Note: the PDK is modified. The flow below ran on ASAP7 with modified .lib files, in which the cells' delays, pin capacitances and power were randomly rescaled. The results are therefore not those of the original ASAP7. The other PDK files (.lef, .gds, wire RC) are unchanged.

===== src/rtl/ahb_master_arbiter.sv =====
// ahb_master_arbiter: shares one AHB-Lite master port between the IF and MEM requesters.
// Optional IF anti-starvation guard is built when ARB_STARVE_GUARD_EN is defined.
module ahb_master_arbiter #(
  parameter int ADDR_W       = 32,
  parameter int DATA_W       = 32,
  parameter int STARVE_LIMIT = 4
) (
  input  logic              clk,
  input  logic              reset,
  input  logic              if_req,
  input  logic [ADDR_W-1:0] if_addr,
  output logic              if_done,
  output logic [DATA_W-1:0] if_rdata,
  output logic              if_err,
  input  logic              mem_req,
  input  logic [ADDR_W-1:0] mem_addr,
  input  logic              mem_write,
  input  logic [2:0]        mem_size,
  input  logic [DATA_W-1:0] mem_wdata,
  output logic              mem_done,
  output logic [DATA_W-1:0] mem_rdata,
  output logic              mem_err,
  output logic [ADDR_W-1:0] HADDR,
  output logic [1:0]        HTRANS,
  output logic              HWRITE,
  output logic [2:0]        HSIZE,
  output logic [DATA_W-1:0] HWDATA,
  input  logic [DATA_W-1:0] HRDATA,
  input  logic              HREADY,
  input  logic              HRESP
);

  typedef enum logic [1:0] {S_IDLE = 2'b00, S_ADDR = 2'b01, S_DATA = 2'b10} state_e;

  localparam logic [1:0] TR_IDLE   = 2'b00;
  localparam logic [1:0] TR_NONSEQ = 2'b10;
  localparam logic [2:0] SZ_WORD   = 3'b010;

  state_e            state_q, state_d;
  logic              owner_mem_q, owner_mem_d;
  logic [ADDR_W-1:0] haddr_q, haddr_d;
  logic [1:0]        htrans_q, htrans_d;
  logic              hwrite_q, hwrite_d;
  logic [2:0]        hsize_q, hsize_d;
  logic [DATA_W-1:0] hwdata_q, hwdata_d;
  logic [DATA_W-1:0] wdata_q, wdata_d;
  logic              if_done_q, if_done_d, mem_done_q, mem_done_d;
  logic              if_err_q, if_err_d, mem_err_q, mem_err_d;
  logic [DATA_W-1:0] if_rdata_q, if_rdata_d, mem_rdata_q, mem_rdata_d;
  logic              grant_mem_s;

`ifdef ARB_STARVE_GUARD_EN
  localparam int CNT_W = $clog2(STARVE_LIMIT + 1);
  logic [CNT_W-1:0] starve_q, starve_d;

  // MEM wins unless IF has been passed over STARVE_LIMIT times in a row
  assign grant_mem_s = mem_req && !(if_req && (starve_q == CNT_W'(STARVE_LIMIT)));

  always_comb begin
    starve_d = starve_q;
    if (state_q == S_IDLE) begin
      if (!if_req) begin
        starve_d = '0;
      end else if (grant_mem_s) begin
        if (starve_q != CNT_W'(STARVE_LIMIT)) begin
          starve_d = starve_q + CNT_W'(1);
        end else begin
          starve_d = starve_q;
        end
      end else begin
        starve_d = '0;
      end
    end else begin
      starve_d = starve_q;
    end
  end

  always_ff @(posedge clk or posedge reset) begin
    if (reset) starve_q <= '0;
    else       starve_q <= starve_d;
  end
`else
  assign grant_mem_s = mem_req;
`endif

  always_comb begin
    state_d     = state_q;
    owner_mem_d = owner_mem_q;
    haddr_d     = haddr_q;
    htrans_d    = htrans_q;
    hwrite_d    = hwrite_q;
    hsize_d     = hsize_q;
    hwdata_d    = hwdata_q;
    wdata_d     = wdata_q;
    if_done_d   = 1'b0;
    mem_done_d  = 1'b0;
    if_err_d    = if_err_q;
    mem_err_d   = mem_err_q;
    if_rdata_d  = if_rdata_q;
    mem_rdata_d = mem_rdata_q;
    case (state_q)
      S_IDLE: begin
        if (mem_req || if_req) begin
          state_d     = S_ADDR;
          htrans_d    = TR_NONSEQ;
          owner_mem_d = grant_mem_s;
          if (grant_mem_s) begin
            haddr_d  = mem_addr;
            hwrite_d = mem_write;
            hsize_d  = mem_size;
            wdata_d  = mem_wdata;
          end else begin
            haddr_d  = if_addr;
            hwrite_d = 1'b0;
            hsize_d  = SZ_WORD;
            wdata_d  = '0;
          end
        end else begin
          state_d = S_IDLE;
        end
      end
      S_ADDR: begin
        if (HREADY) begin
          state_d  = S_DATA;
          htrans_d = TR_IDLE;
          hwdata_d = wdata_q;
        end else begin
          state_d = S_ADDR;
        end
      end
      S_DATA: begin
        // Errors and writes return zero data so requesters never see stale bus values
        if (HREADY) begin
          state_d = S_IDLE;
          if (owner_mem_q) begin
            mem_done_d  = 1'b1;
            mem_err_d   = HRESP;
            mem_rdata_d = (HRESP || hwrite_q) ? '0 : HRDATA;
          end else begin
            if_done_d  = 1'b1;
            if_err_d   = HRESP;
            if_rdata_d = HRESP ? '0 : HRDATA;
          end
        end else begin
          state_d = S_DATA;
        end
      end
      default: begin
        state_d  = S_IDLE;
        htrans_d = TR_IDLE;
      end
    endcase
  end

  always_ff @(posedge clk or posedge reset) begin
    if (reset) begin
      state_q     <= S_IDLE;
      owner_mem_q <= 1'b0;
      haddr_q     <= '0;
      htrans_q    <= TR_IDLE;
      hwrite_q    <= 1'b0;
      hsize_q     <= SZ_WORD;
      hwdata_q    <= '0;
      wdata_q     <= '0;
      if_done_q   <= 1'b0;
      mem_done_q  <= 1'b0;
      if_err_q    <= 1'b0;
      mem_err_q   <= 1'b0;
      if_rdata_q  <= '0;
      mem_rdata_q <= '0;
    end else begin
      state_q     <= state_d;
      owner_mem_q <= owner_mem_d;
      haddr_q     <= haddr_d;
      htrans_q    <= htrans_d;
      hwrite_q    <= hwrite_d;
      hsize_q     <= hsize_d;
      hwdata_q    <= hwdata_d;
      wdata_q     <= wdata_d;
      if_done_q   <= if_done_d;
      mem_done_q  <= mem_done_d;
      if_err_q    <= if_err_d;
      mem_err_q   <= mem_err_d;
      if_rdata_q  <= if_rdata_d;
      mem_rdata_q <= mem_rdata_d;
    end
  end

  assign HADDR     = haddr_q;
  assign HTRANS    = htrans_q;
  assign HWRITE    = hwrite_q;
  assign HSIZE     = hsize_q;
  assign HWDATA    = hwdata_q;
  assign if_done   = if_done_q;
  assign if_rdata  = if_rdata_q;
  assign if_err    = if_err_q;
  assign mem_done  = mem_done_q;
  assign mem_rdata = mem_rdata_q;
  assign mem_err   = mem_err_q;

endmodule

===== config.mk =====
export PLATFORM = asap7
export DESIGN_NAME = ahb_master_arbiter
export DESIGN_NICKNAME = d
export VERILOG_FILES = /design/src/rtl/ahb_master_arbiter.sv
export SDC_FILE = /design/constraint.sdc
export NUM_CORES = 1
export LEC_CHECK = 0
export BUFFER_PORTS_ARGS = -buffer_cell BUFx2_ASAP7_75t_R
export CAP_MARGIN = 20
export CORE_UTILIZATION = 48
export CORNER = TC
export CTS_CLUSTER_SIZE = 12
export DETAILED_ROUTE_END_ITERATION = 6
export GPL_TIMING_DRIVEN = 0
export PLACE_DENSITY = 0.87
export SYNTH_ARGS = -nofsm -noshare
export SYNTH_HDL_FRONTEND = slang
export SYNTH_SLANG_ARGS = --single-unit
export TC_NLDM_LIB_FILES = /design/modified/asap7sc7p5t_AO_RVT_TT_nldm_211120.lib /design/modified/asap7sc7p5t_INVBUF_RVT_TT_nldm_220122.lib /design/modified/asap7sc7p5t_OA_RVT_TT_nldm_211120.lib /design/modified/asap7sc7p5t_SIMPLE_RVT_TT_nldm_211120.lib /design/modified/asap7sc7p5t_SEQ_RVT_TT_nldm_220123.lib

===== constraint.sdc =====
# times in ps, capacitances in fF
create_clock -name clk -period 760 [get_ports clk]
set_clock_uncertainty 15 [all_clocks]
set_input_delay 38 -clock clk [delete_from_list [all_inputs] [get_ports clk]]
set_output_delay 38 -clock clk [all_outputs]
set_load 1 [all_outputs]

===== asap7_excerpts/config.mk =====
# From asap7/config.mk (excerpt)
# A value set with ?= is a default, which the design's own settings replace.
export DONT_USE_CELLS          = *x1p*_ASAP7* *xp*_ASAP7*
export DONT_USE_CELLS          += SDF* ICG*
export IO_PLACER_H             ?= M4
export IO_PLACER_V             ?= M5
export MIN_ROUTING_LAYER       ?= M2
export MIN_CLK_ROUTING_LAYER   ?= M4
export MAX_ROUTING_LAYER       ?= M7

===== asap7_excerpts/tech.lef =====
# From asap7/lef/asap7_tech_1x_201209.lef (excerpt)
LAYER M2
  TYPE ROUTING ;
  DIRECTION HORIZONTAL ;
  WIDTH 0.018 ;
  PITCH 0.045 0.036 ;
END M2
LAYER M3
  TYPE ROUTING ;
  DIRECTION VERTICAL ;
  PITCH 0.036 ;
  WIDTH 0.018 ;
END M3
LAYER M4
  TYPE ROUTING ;
  DIRECTION HORIZONTAL ;
  PITCH 0.048 ;
  WIDTH 0.024 ;
END M4
LAYER M5
  TYPE ROUTING ;
  DIRECTION VERTICAL ;
  PITCH 0.048 ;
  WIDTH 0.024 ;
END M5
LAYER M6
  TYPE ROUTING ;
  DIRECTION HORIZONTAL ;
  PITCH 0.064 ;
  WIDTH 0.032 ;
END M6
LAYER M7
  TYPE ROUTING ;
  DIRECTION VERTICAL ;
  PITCH 0.064 ;
  WIDTH 0.032 ;
  TYPE ROUTING ;
  DIRECTION VERTICAL ;
END M7
# From asap7/lef/asap7sc7p5t_28_R_1x_220121a.lef (excerpt)
SITE asap7sc7p5t
  CLASS CORE ;
  SIZE 0.054 BY 0.270 ;
END asap7sc7p5t

===== asap7_excerpts/setRC.tcl =====
# From asap7/setRC.tcl (excerpt)
# Resistance in kohm and capacitance in fF, per um of wire. Final timing uses extracted values instead.
set_layer_rc -layer M2 -resistance 4.62311E-02 -capacitance 1.84542E-01
set_layer_rc -layer M3 -resistance 3.63251E-02 -capacitance 1.53955E-01
set_layer_rc -layer M4 -resistance 2.03083E-02 -capacitance 1.89434E-01
set_layer_rc -layer M5 -resistance 1.93005E-02 -capacitance 1.71593E-01
set_layer_rc -layer M6 -resistance 1.18619E-02 -capacitance 1.76146E-01
set_layer_rc -layer M7 -resistance 1.25311E-02 -capacitance 1.47030E-01
set_wire_rc -signal -resistance 3.23151E-02 -capacitance 1.73323E-01
set_wire_rc -clock -resistance 5.13971E-02 -capacitance 1.44549E-01

===== asap7_excerpts/modified/cells.lib =====
/* Modified .lib (not the original ASAP7 values) */
/* Excerpt of the modified library that the flow read. Cells: for some kinds of gate, the type with
   the most total area after synthesis of run 1. It also covers part of the worst setup path after
   synthesis of run 1. Some of that path's arcs have their delay table, with only the index points
   near the path's slews and loads. Of an arc's conditions, only those that set its delay on the
   path are kept. Further tables are examples, with their first few index points only. All files
   have the units and conditions of the first. Everything else is left out. */
/* /design/modified/asap7sc7p5t_AO_RVT_TT_nldm_211120.lib (modified) */
library (asap7sc7p5t_AO_RVT_TT_nldm_211120) {
  delay_model : table_lookup;
  capacitive_load_unit (1,ff);
  leakage_power_unit : "1pW";
  time_unit : "1ps";
  voltage_unit : "1V";
  nom_voltage : 0.7;
  lu_table_template (delay_template_7x7_x1) {
    variable_1 : input_net_transition;
    variable_2 : total_output_net_capacitance;
  }
  cell (AO21x2_ASAP7_75t_R) {
    area : 0.10206;
    leakage_power () {
      value : 304.54;
    }
    pin (Y) {
      direction : output;
      function : "(A1 * A2) + (B)";
      max_capacitance : 92.16;
      timing () {
        related_pin : "B";
        timing_sense : positive_unate;
        timing_type : combinational;
        when : "(!A1 * A2)";
        cell_rise (delay_template_7x7_x1) {
          index_1 ("10, 20");
          index_2 ("1.44, 2.88");
          values ( \
            "12.3877, 14.7267", \
            "14.6918, 17.0121" \
          );
        }
      }
    }
    pin (A1) {
      direction : input;
      capacitance : 0.67317;
    }
    pin (A2) {
      direction : input;
      capacitance : 0.691878;
    }
    pin (B) {
      direction : input;
      capacitance : 0.69266;
    }
  }
}
/* /design/modified/asap7sc7p5t_INVBUF_RVT_TT_nldm_220122.lib (modified) */
library (asap7sc7p5t_INVBUF_RVT_TT_nldm_211120) {
  lu_table_template (delay_template_7x7_x1) {
    variable_1 : input_net_transition;
    variable_2 : total_output_net_capacitance;
  }
  power_lut_template (power_template_7x7_x1) {
    variable_1 : input_transition_time;
    variable_2 : total_output_net_capacitance;
  }
  cell (BUFx2_ASAP7_75t_R) {
    area : 0.0729;
    leakage_power () {
      value : 181.447;
    }
    pin (Y) {
      direction : output;
      function : "A";
      max_capacitance : 92.16;
    }
    pin (A) {
      direction : input;
      capacitance : 0.619764;
    }
  }
  cell (BUFx4f_ASAP7_75t_R) {
    area : 0.11664;
    pin (Y) {
      direction : output;
      function : "A";
      max_capacitance : 184.32;
      timing () {
        related_pin : "A";
        timing_sense : positive_unate;
        timing_type : combinational;
        cell_rise (delay_template_7x7_x1) {
          index_1 ("20, 40");
          index_2 ("2.88, 5.76");
          values ( \
            "12.439, 14.3448", \
            "15.4015, 17.3671" \
          );
        }
      }
    }
    pin (A) {
      direction : input;
      capacitance : 1.16486;
    }
  }
  cell (INVx1_ASAP7_75t_R) {
    area : 0.04374;
    leakage_power () {
      value : 85.4352;
    }
    pin (Y) {
      direction : output;
      function : "!A";
      max_capacitance : 46.08;
      internal_power () {
        related_pin : "A";
        rise_power (power_template_7x7_x1) {
          index_1 ("5, 10");
          index_2 ("0.72, 1.44, 2.88");
          values ( \
            "0.0838874, 0.0860823, 0.0875651", \
            "0.0802035, 0.0822742, 0.0829083" \
          );
        }
      }
    }
    pin (A) {
      direction : input;
      capacitance : 0.638526;
    }
  }
  cell (INVx4_ASAP7_75t_R) {
    area : 0.08748;
    pin (Y) {
      direction : output;
      function : "!A";
      max_capacitance : 184.32;
      timing () {
        related_pin : "A";
        timing_sense : negative_unate;
        timing_type : combinational;
        cell_rise (delay_template_7x7_x1) {
          index_1 ("20, 40, 80");
          index_2 ("2.88, 5.76, 11.52");
          values ( \
            "11.6987, 15.6971, 22.0106", \
            "15.7123, 21.2168, 29.43", \
            "21.1395, 28.6837, 40.1474" \
          );
        }
      }
    }
    pin (A) {
      direction : input;
      capacitance : 2.40654;
    }
  }
}
/* /design/modified/asap7sc7p5t_OA_RVT_TT_nldm_211120.lib (modified) */
library (asap7sc7p5t_OA_RVT_TT_nldm_211120) {
  lu_table_template (delay_template_7x7_x1) {
    variable_1 : input_net_transition;
    variable_2 : total_output_net_capacitance;
  }
  cell (OA211x2_ASAP7_75t_R) {
    area : 0.11664;
    leakage_power () {
      value : 234.5;
    }
    pin (Y) {
      direction : output;
      function : "(A1 * B * C) + (A2 * B * C)";
      max_capacitance : 92.16;
      timing () {
        related_pin : "A1";
        timing_sense : positive_unate;
        timing_type : combinational;
        cell_rise (delay_template_7x7_x1) {
          index_1 ("5, 10, 20");
          index_2 ("1.44, 2.88, 5.76");
          values ( \
            "19.2764, 22.3442, 27.4661", \
            "20.3089, 23.3804, 28.4963", \
            "22.5767, 25.6372, 30.738" \
          );
        }
      }
    }
    pin (A1) {
      direction : input;
      capacitance : 0.488092;
    }
    pin (A2) {
      direction : input;
      capacitance : 0.516908;
    }
    pin (B) {
      direction : input;
      capacitance : 0.393812;
    }
    pin (C) {
      direction : input;
      capacitance : 0.404454;
    }
  }
}
/* /design/modified/asap7sc7p5t_SIMPLE_RVT_TT_nldm_211120.lib (modified) */
library (asap7sc7p5t_SIMPLE_RVT_TT_nldm_211120) {
  lu_table_template (delay_template_7x7_x1) {
    variable_1 : input_net_transition;
    variable_2 : total_output_net_capacitance;
  }
  power_lut_template (power_template_7x7_x1) {
    variable_1 : input_transition_time;
    variable_2 : total_output_net_capacitance;
  }
  cell (AND3x1_ASAP7_75t_R) {
    area : 0.08748;
    leakage_power () {
      value : 194.467;
    }
    pin (Y) {
      direction : output;
      function : "(A * B * C)";
      max_capacitance : 46.08;
      timing () {
        related_pin : "C";
        timing_sense : positive_unate;
        timing_type : combinational;
        cell_rise (delay_template_7x7_x1) {
          index_1 ("5, 10");
          index_2 ("0.72, 1.44");
          values ( \
            "21.6705, 25.1568", \
            "22.5845, 26.0648" \
          );
        }
      }
    }
    pin (A) {
      direction : input;
      capacitance : 0.566165;
    }
    pin (B) {
      direction : input;
      capacitance : 0.530894;
    }
    pin (C) {
      direction : input;
      capacitance : 0.530198;
    }
  }
  cell (NAND2x1_ASAP7_75t_R) {
    area : 0.08748;
    leakage_power () {
      value : 231.738;
    }
    pin (Y) {
      direction : output;
      function : "(!A) + (!B)";
      max_capacitance : 46.08;
      timing () {
        related_pin : "A";
        timing_sense : negative_unate;
        timing_type : combinational;
        cell_rise (delay_template_7x7_x1) {
          index_1 ("5, 10");
          index_2 ("0.72, 1.44");
          values ( \
            "8.19791, 10.5396", \
            "9.55307, 11.9717" \
          );
        }
      }
      internal_power () {
        related_pin : "B";
        rise_power (power_template_7x7_x1) {
          index_1 ("5, 10");
          index_2 ("0.72, 1.44");
          values ( \
            "0.176444, 0.183463", \
            "0.169503, 0.175002" \
          );
        }
      }
    }
    pin (A) {
      direction : input;
      capacitance : 0.901067;
    }
    pin (B) {
      direction : input;
      capacitance : 0.901201;
    }
  }
  cell (OR4x2_ASAP7_75t_R) {
    area : 0.11664;
    leakage_power () {
      value : 364.637;
    }
    pin (Y) {
      direction : output;
      function : "(A) + (B) + (C) + (D)";
      max_capacitance : 92.16;
      timing () {
        related_pin : "A";
        timing_sense : positive_unate;
        timing_type : combinational;
        cell_fall (delay_template_7x7_x1) {
          index_1 ("5, 10, 20");
          index_2 ("2.88, 5.76");
          values ( \
            "36.7363, 42.7337", \
            "37.4052, 43.3901", \
            "39.1818, 45.1838" \
          );
        }
      }
    }
    pin (A) {
      direction : input;
      capacitance : 0.831953;
    }
    pin (B) {
      direction : input;
      capacitance : 0.772208;
    }
    pin (C) {
      direction : input;
      capacitance : 0.767654;
    }
    pin (D) {
      direction : input;
      capacitance : 0.792033;
    }
  }
  cell (TIEHIx1_ASAP7_75t_R) {
    area : 0.04374;
    leakage_power () {
      value : 1.84135;
    }
    pin (H) {
      direction : output;
      function : "1";
    }
  }
}
/* /design/modified/asap7sc7p5t_SEQ_RVT_TT_nldm_220123.lib (modified) */
library (asap7sc7p5t_SEQ_RVT_TT_nldm_220123) {
  lu_table_template (delay_template_7x7) {
    variable_1 : input_net_transition;
    variable_2 : total_output_net_capacitance;
  }
  power_lut_template (passive_power_template_7x1) {
    variable_1 : input_transition_time;
  }
  cell (DFFASRHQNx1_ASAP7_75t_R) {
    area : 0.37908;
    leakage_power () {
      value : 605.966;
    }
    pin (QN) {
      direction : output;
      function : "IQN";
      max_capacitance : 46.08;
      timing () {
        related_pin : "CLK";
        timing_sense : non_unate;
        timing_type : rising_edge;
        cell_rise (delay_template_7x7) {
          index_1 ("5, 10");
          index_2 ("2.88, 5.76");
          values ( \
            "68.9017, 83.8552", \
            "70.7342, 85.6887" \
          );
        }
      }
    }
    pin (CLK) {
      direction : input;
      capacitance : 0.462899;
      internal_power () {
        when : "(!D * !RESETN * !SETN * !QN)";
        rise_power (passive_power_template_7x1) {
          index_1 ("5, 10, 20");
          values ( \
            "0.347118, 0.34334, 0.336996" \
          );
        }
      }
    }
    pin (D) {
      direction : input;
      capacitance : 0.561679;
    }
    pin (RESETN) {
      direction : input;
      capacitance : 0.73979;
    }
    pin (SETN) {
      direction : input;
      capacitance : 1.07945;
    }
    ff (IQN,IQNN) {
      clear : "!SETN";
      clocked_on : "CLK";
      next_state : "!D";
      preset : "!RESETN";
    }
  }
}

The following results are with the modified .lib, not the original.
## Word level (Yosys, flattened, before mapping)

Index checks and enable logic that the tools add are counted.
Widths: inputs -> output; s select.

| word-level totals | value |
|---|---|
| register bits | 173 |
| input bits | 138 |
| output and inout bits | 138 |
| word-level logic and storage cells | 47 |

| cells by class | value |
|---|---|
| equal/unequal tests | 4 |
| mux-type cells | 19 |
| bitwise gates (word level) | 2 |
| reduce and logical (&&, ||, !) cells | 8 |

Operators with widths:

| cell | count |
|---|---|
| $mux 32 | 4 |
| $pmux 2 s3 | 2 |
| $reduce_and 3->1 | 3 |
| $mux 1 | 8 |
| $mux 2 | 4 |
| $ne 2x2->1 const B | 2 |
| $reduce_and 2->1 | 2 |
| $mux 3 | 1 |
| $eq 2x1->1 const B | 1 |
| $eq 2x2->1 const B | 1 |
| $logic_not 2->1 | 1 |
| $logic_or 1x1->1 | 2 |
| $not 1->1 | 2 |

## Logic depth before layout (Yosys ltp)

Gate-level depths: netlist of run 1.

| depth | value |
|---|---|
| depth in word-level cells | 3 |
| gate-level depth with buffers | 6 |
| gate-level depth less buffers | 5 |

## Worst setup path after synthesis of run 1

Ideal clock, no wire load.

| path | value |
|---|---|
| path type | register to register |
| from | register state_q[0] |
| to | register if_rdata_q[6] (netlist: if_rdata[6]) |
| library setup time | 19.4 ps |
| data arrival time | 203.3 ps |
| data required time | 725.6 ps |
| setup slack | 522.2 ps |
| stages on the path, launching flop included | 7 |
| buffers on the path | 1 |
| clock period less this slack | 237.8 ps |
| cells stage by stage | DFFASRHQNx1 INVx2 OR4x2 INVx4 BUFx4f AND3x1 AO21x2 |

| between the ends | value |
|---|---|
| longest elaborated chain between the ends | 2 |

RTL lines:

| item | line | text |
|---|---|---|
| from (decl) | 39 | `state_e state_q, state_d;` |
| from (signal assigned) | 172 | `state_q <= state_d;` |
| $eq 2x2->1 | 101 | `case (state_q)` |
| $reduce_and 3->1 (no source line) | n/a |  |
| to (signal assigned) | 184 | `if_rdata_q <= if_rdata_d;` |
| to (decl) | 49 | `logic [DATA_W-1:0] if_rdata_q, if_rdata_d, mem_rdata_q, mem_rdata_d;` |

No other way between the ends.
A chain may end at the register's enable or synchronous reset.

## Worst setup path in the final report of run 1

| path | value |
|---|---|
| from | register state_q[0] |
| to | register if_rdata_q[20] (netlist: if_rdata[20]) |

The elaborated chain is that of the path after synthesis.

## Cells and area after synthesis of run 1, for the excerpt's cell types

Cells by type:

| library cell | count | area of all instances (sq um) |
|---|---|---|
| DFFASRHQNx1 | 172 | 65.202 |
| INVx1 | 206 | 9.010 |
| NAND2x1 | 68 | 5.949 |
| AND3x1 | 67 | 5.861 |
| AO21x2 | 54 | 5.511 |
| OA211x2 | 32 | 3.732 |
| BUFx2 | 45 | 3.280 |
| BUFx4f | 4 | 0.467 |
| OR4x2 | 2 | 0.233 |
| INVx4 | 2 | 0.175 |
| TIEHIx1 | 1 | 0.044 |
| types not in the excerpt (12) | 126 | 13.589 |
| all cells | 779 | 113.053 |

## Worst setup path after synthesis of run 1, arc by arc

Ideal clock, no wire load.

| launch | value |
|---|---|
| path type | register to register |
| launch clock arrival | 0.0 ps |

Arcs:

| library cell | pins | edges | input slew (ps) | fanout | load capacitance (fF) | arc delay (ps) |
|---|---|---|---|---|---|---|
| DFFASRHQNx1 | CLK to QN | rise to rise | 0.0 | 6 | 4.33 | 74.6 |
| INVx2 | A to Y | rise to fall | 54.5 | 3 | 2.23 | 17.7 |
| OR4x2 | A to Y | fall to fall | 19.9 | 6 | 5.64 | 44.9 |
| INVx4 | A to Y | fall to rise | 26.3 | 8 | 6.37 | 18.2 |
| BUFx4f | A to Y | rise to rise | 21.4 | 10 | 5.30 | 14.3 |
| AND3x1 | C to Y | rise to rise | 9.2 | 1 | 0.68 | 22.3 |
| AO21x2 | B to Y | rise to rise | 11.7 | 1 | 0.56 | 11.4 |

| end of the path | value |
|---|---|
| data arrival time | 203.3 ps |
| data required time | 725.6 ps |
| setup slack | 522.2 ps |

The following results are with the modified .lib, not the original.
==> summary.md, run 1 <==
| Metric | Value |
|---|---|
| Outcome | `finished, final reports clean` |
| M3 usage | `0.259` |
| Crit path launch type | `flip-flop` |
| Place WS | `around 500 ps` |
| Starting DRT DRC Count | `212` |
| Clock root buffer | `BUFx4` |
| WHS Path Cells | `4` |
| Worst-path maximum fanout | `10` |
| Worst path max stage delay | `82 ps` |
| Initial Util | `0.489` |
| Final worst slack | `491 ps` |
| FF-to-FF setup slack | `491 ps` |
| Final Hold Fails | `0` |
| Number of gates resized after cts | `0` |
| HPWL after DPL | `between 2 and 2.5 mm` |
| CTS Buffer Depth | `2` |
| Setup tns final | `0 ps` |
| Reg2reg path depth | `6` |
| Worst hold path type | `input pin to flip-flop` |
| Slew Limit Fails | `0` |
| Post-place instance area | `~150 sq um` |
| # rows | `56` |
| Peak supply drop | `between 2000 and 2500 uV` |
| Post-synthesis sequential area ratio | `0.577` |
| Crit path cell chain | `INVx2 > OR4x2 > INVx4 > BUFx4f > AND3x1 > AO21x2` |
| Hold_buf cts | `about 180` |
| Die Height | `17.3 um` |
| First-pass GRT wire length | `4.74 mm` |
| Core area | `231 sq um` |
| Flops & latches, synth | `172` |
| M4 Use GR | `0.0535` |
| Number of antenna cells inserted | `0` |
| Post-CTS setup buffers | `0` |
| Die X | `between 15 and 20 um` |
| # nets final | `1565` |
| Total number of vias | `9847` |
| Slowest cell on crit path | `DFFASRHQNx1` |
| Syn avg cell area | `about 0.15 sq um` |
| Vias in the first global route | `9448` |
| Reg2reg start | `state_q[0]` |
| Peak Freq | `3720 MHz` |
| Placer congestion estimate | `0.563` |
| RSZ-0062 raised after global routing | `false` |
| Layout Utilization | `0.718` |
| Die Footprint | `301 sq um` |
| DRC Markers | `0` |
| # clock sinks | `172` |
| Lkg Pwr | `199 nW` |
| Busiest layer in global routing | `M3` |
| Cts bufs inserted | `17` |
| Hold Crit Start | `mem_wdata[23]` |
| IO buf count | `roughly 270` |
| Slew headroom | `0.724` |
| Largest net degree at the start of global routing | `52` |
| Hold_ws | `2.43 ps` |
| Tmin final | `269 ps` |
| Gr usage total | `0.123` |
| Pwr/cell area | `7960 mW/mm^2` |
| M2 GRT Util | `0.253` |
| Final Instance Area | `166 sq um` |
| Yosys warnings | `1` |
| Post-synthesis instance total | `779` |
| Worst Max-Slew Pin Slew | `88.5 ps` |
| Reg clk slew, reported paths | `between 10 and 15 ps` |
| WL per Instance | `1.98 um` |
| Total Wirelength | `3.07 mm` |
| Worst-Skew Late Latency | `50 ps` |
| WS Path Type | `flip-flop to flip-flop` |
| Max-cap violation count | `0` |
| Critical Path AT | `283 ps` |
| Area grow syn2layout | `46.6%` |
| Synthesized area | `113 sq um` |
| Worst Hold Path EP | `wdata_q[23]` |
| CTS tree | `built` |
| CP Data Required Time | `774 ps` |
| Share of layout cells above drive strength 1 | `0.467` |
| Detail Route Antenna Nets | `0` |
| DR pass1 iterations | `4` |
| I/O pin count | `276` |
| Worst R2R End | `if_rdata[20]` |
| Final Setup Violations | `0` |
| Remaining global-route overflow | `0` |
| Tcrit/Tclk final | `0.353` |
| Drt via density | `6.34` |
| H-tree levels | `4` |
| CP Capture Type | `flip-flop` |
| Unique masters post-synth | `23` |
stage by stage:
| stage | total power [mW] | std cells |
|---|---|---|
| after global routing | 1.36 | 1552 |
| after CTS | 1.31 | 1549 |
| after global placement | 1.06 | 1336 |
| final | 1.32 | 1552 |
| after detailed placement | 1.07 | 1339 |
| after floorplan | 0.924 | 950 |
logic make-up (layout without fill, tap and decap cells):
| group | Yosys count | count (layout) | synth area share |
|---|---|---|---|
| buffers and inverters | 261 | 751 | 0.118 |
| AOI/OAI and AO/OA | 203 | 203 | 0.195 |
| DFF | 172 | 172 | 0.577 |
| and+or+nand+nor | 141 | 141 | 0.110 |
| other | 2 | 173 | 0.000774 |
per-layer routing:
layer | wire length (um) | share of wire
M7 | 0 | 0
M6 | 0 | 0
M5 | 131 | 0.043
M4 | 470 | 0.15
M3 | 1550 | 0.50
M2 | 919 | 0.30
power breakdown:
| part | switching (mW) | internal, mW |
|---|---|---|
| registers | 0.0636 | 0.554 |
| logic | 0.274 | 0.211 |
| clock network | 0.122 | 0.0958 |
how the worst max path moves through the flow:
stage	start	slack, ps	to
after floorplan	reset	11	HSIZE[1]
after global placement	reset	-165	HSIZE[1]
after detailed placement	state_q[0]	501	if_rdata[18]
after CTS	state_q[0]	495	if_rdata[17]
after global routing	state_q[0]	487	if_rdata[17]
final	state_q[0]	491	if_rdata[20]
Yosys cell counts:
| library cell | count | area [sq um] |
|---|---|---|
| INVx2 | 2 | 0.117 |
| TIEHIx1 | 1 | 0.0437 |
| AO32x1 | 35 | 4.08 |
| AO21x2 | 54 | 5.51 |
| AO21x1 | 13 | 1.14 |
| OR2x2 | 1 | 0.0875 |
| OA22x2 | 1 | 0.146 |
| TIELOx1 | 1 | 0.0437 |
| BUFx2 | 45 | 3.28 |
| BUFx6f | 2 | 0.292 |
| AND3x1 | 67 | 5.86 |
| DFFASRHQNx1 | 172 | 65.2 |
| BUFx4f | 4 | 0.467 |
| INVx1 | 206 | 9.01 |
| OR4x2 | 2 | 0.233 |
| OR3x1 | 1 | 0.0875 |
| NAND2x1 | 68 | 5.95 |
| AND2x2 | 2 | 0.175 |
| OAI21x1 | 1 | 0.117 |
| AOI21x1 | 32 | 3.73 |
| OA211x2 | 32 | 3.73 |
| OA21x2 | 35 | 3.57 |
| INVx4 | 2 | 0.175 |
registers in the layout (all words and copies together), names as in the netlist:
| register | count |
|---|---|
| HSIZE | 3 |
| if_err | 1 |
| mem_rdata | 32 |
| HADDR | 32 |
| wdata_q | 32 |
| if_done | 1 |
| HWDATA | 32 |
| if_rdata | 32 |
| HWRITE | 1 |
| HTRANS | 1 |
| owner_mem_q | 1 |
| mem_err | 1 |
| mem_done | 1 |
| state_q | 2 |
area by class of cell:
class / count / area (sq um)
buffer: 51 / 4.04
clock buffer: 20 / 4.42
clock inverter: 12 / 3.05
fill: 977 / 65.3
inverter: 210 / 9.35
multi-input combinational: 344 / 34.4
sequential: 172 / 65.2
tap: 112 / 3.27
tie: 173 / 7.57
timing repair buffer: 458 / 34.5
cells in the final DEF (no fill, tap or decap), types with 35 or more instances in the layout:
| master | Yosys | routed |
|---|---|---|
| DFFASRHQNx1 | 172 | 172 |
| AO21x2 | 54 | 54 |
| BUFx2 | 45 | 500 |
| NAND2x1 | 68 | 68 |
| INVx1 | 206 | 205 |
| AO32x1 | 35 | 35 |
| AND3x1 | 67 | 67 |
| TIEHIx1 | 1 | 172 |
| OA21x2 | 35 | 35 |
critical path: cells and delay by family, from the launching register on:
family	cells	cell delay, ps
AOI/OAI and AO/OA	1	13
buffers and inverters	3	58
DFF	1	82
and+or+nand+nor	2	75
Note: power is estimated with default switching activity, not from simulation.
==> run 2, diff against run 1 <==
Clock period 760 ps to 230 ps, I/O delays scaled along.
The following results are with the modified .lib, not the original.
==> summary.md, run 2 (same netlist as run 1, synthesis figures left out) <==
| Metric | Value |
|---|---|
| Peak Freq | `4160 MHz (+12%)` |
| Crit path launch type | `flip-flop` |
| Drt via density | `6.72 (+5.9%)` |
| Final Hold Fails | `0 (unchanged)` |
| Reg2reg start | `state_q[0]` |
| Tcrit/Tclk final | `1.04 (+0.691)` |
| First-pass GRT wire length | `5.40 mm (+14%)` |
| CTS tree | `built` |
| Place WS | `-30.1 ps (-531 ps)` |
| Worst Hold Path EP | `wdata_q[20]` |
| Clock root buffer | `BUFx4` |
| Die Footprint | `301 sq um (unchanged)` |
| Peak supply drop | `9180 uV (+280%)` |
| Post-place instance area | `145 sq um (about the same)` |
| Critical Path AT | `256 ps (-27 ps)` |
| H-tree levels | `4 (unchanged)` |
| Number of antenna cells inserted | `0 (unchanged)` |
| Worst hold path type | `input pin to flip-flop` |
| RSZ-0062 raised after global routing | `true` |
| Worst-path maximum fanout | `10 (unchanged)` |
| Vias in the first global route | `10300 (+9.0%)` |
| WL per Instance | `2.44 um (+23%)` |
| Cts bufs inserted | `17 (unchanged)` |
| Total number of vias | `13000 (+32%)` |
| CTS Buffer Depth | `2 (unchanged)` |
| Reg clk slew, reported paths | `15 ps (+2 ps)` |
| Total Wirelength | `4.73 mm (+54%)` |
| M4 routed WL | `727 um (+55%)` |
| Pwr/cell area | `24200 mW/mm^2 (+200%)` |
| Multi-input gate area | `34.4 sq um (unchanged)` |
| Max-cap violation count | `0 (unchanged)` |
| # rows | `56 (unchanged)` |
| Core area | `231 sq um (unchanged)` |
| Violated checks | `negative setup slack` |
| I/O pin count | `276 (unchanged)` |
| Setup tns final | `-326 ps (-326 ps)` |
| DRC Markers | `0 (unchanged)` |
| Hold_ws | `1.97 ps (-0.459 ps)` |
| # clock sinks | `172 (unchanged)` |
| Final Instance Area | `195 sq um (+18%)` |
| Lkg Pwr | `239 nW (+20%)` |
| Most common cell after layout, fill and taps aside | `BUFx2` |
| Final Setup Violations | `76 (+76)` |
| Slew Limit Fails | `0 (unchanged)` |
| Tmin final | `240 ps (-28.4 ps)` |
| DR WL M3 | `2.50 mm (+62%)` |
| Initial Util | `0.489 (unchanged)` |
| HPWL after DPL | `2.12 mm (+1.8%)` |
| Outcome | `complete, but fails checks` |
| Die Height | `17.3 um (unchanged)` |
| CP Data Required Time | `245 ps (-529 ps)` |
| Worst-Skew Late Latency | `52 ps (+2 ps)` |
| Die X | `17.3 um (unchanged)` |
| Detail Route Antenna Nets | `0 (unchanged)` |
| Share of layout cells above drive strength 1 | `0.580 (+0.113)` |
| Slew headroom | `0.666 (-0.0572)` |
| Starting DRT DRC Count | `314 (+48%)` |
| FF-to-FF setup slack | `-10 ps (-502 ps)` |
| M2 wire length | `1.09 mm (+19%)` |
| WHS Path Cells | `7 (+3)` |
| DR pass1 iterations | `4 (unchanged)` |
| Worst Max-Slew Pin Slew | `107 ps (+18.3 ps)` |
| Final worst slack | `-10.1 ps (-502 ps)` |
| Hold Crit Start | `mem_wdata[20]` |
| IO buf count | `274 (unchanged)` |
| Placer congestion estimate | `0.559 (-0.60%)` |
| Remaining global-route overflow | `0 (unchanged)` |
| CP Capture Type | `flip-flop` |
| WS Path Type | `flip-flop to flip-flop` |
| Reg2reg path depth | `6 (unchanged)` |
| Largest net degree at the start of global routing | `56 (+7.7%)` |
| Fillers | `736 (-25%)` |
| Most frequent cells in the layout | `864 x BUFx2, 205 x INVx1, 172 x DFFASRHQNx1, 172 x TIEHIx1, 68 x NAND2x1` |
| # nets final | `1952 (+25%)` |
| Design Power | `4.72 mW (+260%)` |
| Area grow syn2layout | `72.5%` |
| FF+latch area | `65.2 sq um (unchanged)` |
| Gr usage total | `0.141 (+0.0186)` |
| Worst R2R End | `mem_rdata[21]` |
## run 2: cell count changes in the layout (fill, tap and decap cells not counted), sizes merged
cell     delta
INV         -1
BUF       +387
CKINVDC     +1
## run 2: repair_timing
item                       4_1_cts  5_1_grt
cloned                           2        1
hold buffers                   278      275
pin swaps                        4       12
hold endpoints to repair       274      113
setup buffers                   10        2
setup endpoints to repair      127       76
gates resized for setup          6       12
## run 2: layout make-up
cell class              count  area share
clock inverters            11      0.0163
clock buffers              21      0.0247
repair buffers            844       0.323
inverters                 210      0.0480
repair inverters            1    0.000448
multi-input cells         344       0.176
flip-flops and latches    172       0.334
plain buffers              51      0.0218
tie cells                 173      0.0388
well taps                 112      0.0167
## run 2: metal layers
layer,GRT usage,share of wire
M5,0.0474,0.085
M4,0.0566,0.15
M2,0.273,0.23
M7,0,0
M6,0,0
M3,0.314,0.53
## run 2: worst max-delay path, stage by stage, from the launching register on
cell         delay (ps)
DFFASRHQNx1          68
INVx2                18
OR4x2                43
INVx4                18
BUFx6f               14
AND3x1               27
AO21x2               14
## run 2: where the power goes
group	internal [mW]	switching [mW]	leakage, nW	total (mW)
combinational	0.806	1.08	166	1.89
sequential	1.83	0.240	60.8	2.07
clock	0.343	0.418	12.7	0.761
total	2.98	1.74	239	4.72
## run 2: stage by stage
step / instances / util
6_report: 1939 / 0.844
5_1_grt: 1939 / 0.844
4_1_cts: 1661 / 0.755
3_5_place_dp: 1339 / 0.628
3_3_place_gp: 1336 / 0.622
2_1_floorplan: 950 / -
## run 2: worst max-delay path by stage
stage | from | end | slack (ps) | cells past startpoint
floorplan | state_q[0] | if_rdata[6] | -8 | 6
global placement | reset | HSIZE[1] | -41 | 2
detailed placement | state_q[0] | if_rdata[19] | -30 | 6
CTS | state_q[0] | if_rdata[19] | -3 | 6
global route | state_q[0] | mem_rdata[21] | -11 | 6
finish | state_q[0] | mem_rdata[21] | -10 | 6
==> run 3, diff against run 2 <==
Settings changed: SETUP_SLACK_MARGIN set to 5.0.
The following results are with the modified .lib, not the original.
==> summary.md, run 3 (same netlist as run 1, synthesis figures left out) <==
| Metric | Value |
|---|---|
| Remaining global-route overflow | `0 (unchanged)` |
| # clock sinks | `172 (unchanged)` |
| Hold_ws | `-0.429 ps (-2.40 ps)` |
| Starting DRT DRC Count | `266 (-15%)` |
| H-tree levels | `4 (unchanged)` |
| Max-cap violation count | `0 (unchanged)` |
| I/O pin count | `276 (unchanged)` |
| CP Capture Type | `flip-flop` |
| First-pass GRT wire length | `5.20 mm (-3.7%)` |
| Worst hold path type | `input pin to asynchronous set/reset pin` |
| Crit path launch type | `flip-flop` |
| Peak Freq | `4230 MHz (+1.6%)` |
| Critical Path AT | `252 ps (-3 ps)` |
| Final Hold Fails | `1 (+1)` |
| Design Power | `4.58 mW (-3.0%)` |
| Die Footprint | `301 sq um (unchanged)` |
| IO buf count | `274 (unchanged)` |
| Worst-Skew Late Latency | `53 ps (about the same)` |
| Drt via density | `6.68 (-0.58%)` |
| Final Instance Area | `194 sq um (-0.70%)` |
| Initial Util | `0.489 (unchanged)` |
| DRC Markers | `0 (unchanged)` |
| Worst path max stage delay | `66 ps (-2 ps)` |
| Multi-input gate area | `34.5 sq um (+0.17%)` |
| Worst-path maximum fanout | `10 (unchanged)` |
| CTS Buffer Depth | `2 (unchanged)` |
| Slew Limit Fails | `0 (unchanged)` |
| Final worst slack | `-6.26 ps (+3.88 ps)` |
| Fillers | `730 (-0.82%)` |
| Gr usage total | `0.136 (-0.00586)` |
| Crit path cell chain | `INVx2 > OR4x2 > INVx4 > BUFx6f > AND3x1 > AO21x2` |
| Placer congestion estimate | `0.574 (+2.7%)` |
| Post-route insts no fill | `1952 (+0.67%)` |
| Most frequent cells in the layout | `881 x BUFx2, 205 x INVx1, 172 x DFFASRHQNx1, 172 x TIEHIx1, 68 x NAND2x1` |
| # nets final | `1966 (+0.72%)` |
| RSZ-0062 raised after global routing | `true` |
| DR pass1 iterations | `4 (unchanged)` |
| Slew headroom | `0.586 (-0.0805)` |
| Area grow syn2layout | `71.3%` |
| FF+latch area | `65.2 sq um (unchanged)` |
| Peak supply drop | `8780 uV (-4.4%)` |
| Placed cell count | `1338 (-0.075%)` |
| Die X | `17.3 um (unchanged)` |
| Core area | `231 sq um (unchanged)` |
| Share of layout cells above drive strength 1 | `0.583 (+0.00297)` |
| Lkg Pwr | `235 nW (-1.5%)` |
| Place WS | `-28.0 ps (+2.05 ps)` |
| Tcrit/Tclk final | `1.03 (-0.0169)` |
| HPWL after DPL | `2.09 mm (-1.4%)` |
| Vias in the first global route | `10100 (-2.0%)` |
| Number of antenna cells inserted | `0 (unchanged)` |
| CP Data Required Time | `246 ps (about the same)` |
| Setup tns final | `-14.2 ps (+312 ps)` |
| Cts bufs inserted | `17 (unchanged)` |
| Clock root buffer | `BUFx4` |
| Worst Max-Slew Pin Slew | `133 ps (+25.8 ps)` |
| WS Path Type | `flip-flop to flip-flop` |
| Tmin final | `236 ps (-3.88 ps)` |
| Detail Route Antenna Nets | `0 (unchanged)` |
| Layout Utilization | `0.838 (-0.00587)` |
| Outcome | `complete, but fails checks` |
| Total number of vias | `13000 (+0.084%)` |
| Post-place instance area | `145 sq um (-0.22%)` |
| WL per Instance | `2.37 um (-2.7%)` |
| # rows | `56 (unchanged)` |
| Final Setup Violations | `12 (-84%)` |
| Violated checks | `negative hold slack, negative setup slack` |
| Slowest cell on crit path | `DFFASRHQNx1` |
| Pwr/cell area | `23600 mW/mm^2 (-2.3%)` |
| Most common cell after layout, fill and taps aside | `BUFx2` |
| Total Wirelength | `4.63 mm (-2.0%)` |
| CTS tree | `built` |
| Reg clk slew, reported paths | `11 ps (-4 ps)` |
| Largest net degree at the start of global routing | `70 (+25%)` |
| Die Height | `17.3 um (unchanged)` |
[run 3: changes by cell type in the layout (fill, tap and decap cells not counted), moves of 3 or more]
cell          before  now
CKINVDCx6p67       3    0
BUFx2            864  881
BUFx3             19   16
BUFx24             5    2
INVx3              0    3
[run 3: timing repair]
| item | in CTS | in global routing |
|---|---|---|
| gates resized for setup | 9 | 8 |
| endpoints found under the setup margin | 163 | 108 |
| setup buffers | 12 | 2 |
| hold endpoints to repair | 191 | 108 |
| gates cloned | 2 | 1 |
| hold buffers | 279 | 289 |
| pin swaps | 3 | 18 |
[run 3: path summary, 6_finish.rpt]
| check | start | to | slack (ps) | depth (start not counted) |
|---|---|---|---|---|
| worst max register to register | state_q[0] | mem_rdata[13] | -6 | 6 |
| min in group clk | mem_wdata[18] | wdata_q[18] | 3 | 7 |
| worst min register to register | HADDR[31] | HADDR[31] | 44 | 1 |
| worst max-delay path | state_q[0] | mem_rdata[13] | -6 | 6 |
| worst min-delay path | reset | mem_rdata[10] | -0.4 | 8 |
| max in group asynchronous | reset | HSIZE[1] | 129 | 8 |
[run 3: per-layer routing]
| metal | part of all wire | track usage | wire (um) |
|---|---|---|---|
| M3 | 0.53 | 0.296 | 2480 |
| M7 | 0 | 0 | 0 |
| M5 | 0.071 | 0.0407 | 329 |
| M4 | 0.15 | 0.0536 | 698 |
| M2 | 0.24 | 0.272 | 1130 |
| M6 | 0 | 0 | 0 |
[run 3: worst max-delay path, delay by kind of cell, from the launching register on]
kind            cells  cell delay, ps
buf+inv             3              47
flops               1              66
simple gates        2              71
compound gates      1              14
[run 3: report_power, final]
| part | leakage, nW | internal (mW) | switching [mW] | total [mW] |
|---|---|---|---|---|
| clock | 9.65 | 0.253 | 0.387 | 0.640 |
| sequential | 60.8 | 1.83 | 0.233 | 2.06 |
| combinational | 165 | 0.806 | 1.07 | 1.87 |
[run 3: cell type report]
type                       instances  area share
buffer                            50      0.0223
sequential                       172       0.337
clock inverter                    12      0.0113
clock buffer                      19      0.0189
tap                              112      0.0169
inverter                         210      0.0483
timing repair inverter             1    0.000301
multi-input combinational        344       0.178
timing repair buffer             859       0.328
tie                              173      0.0391
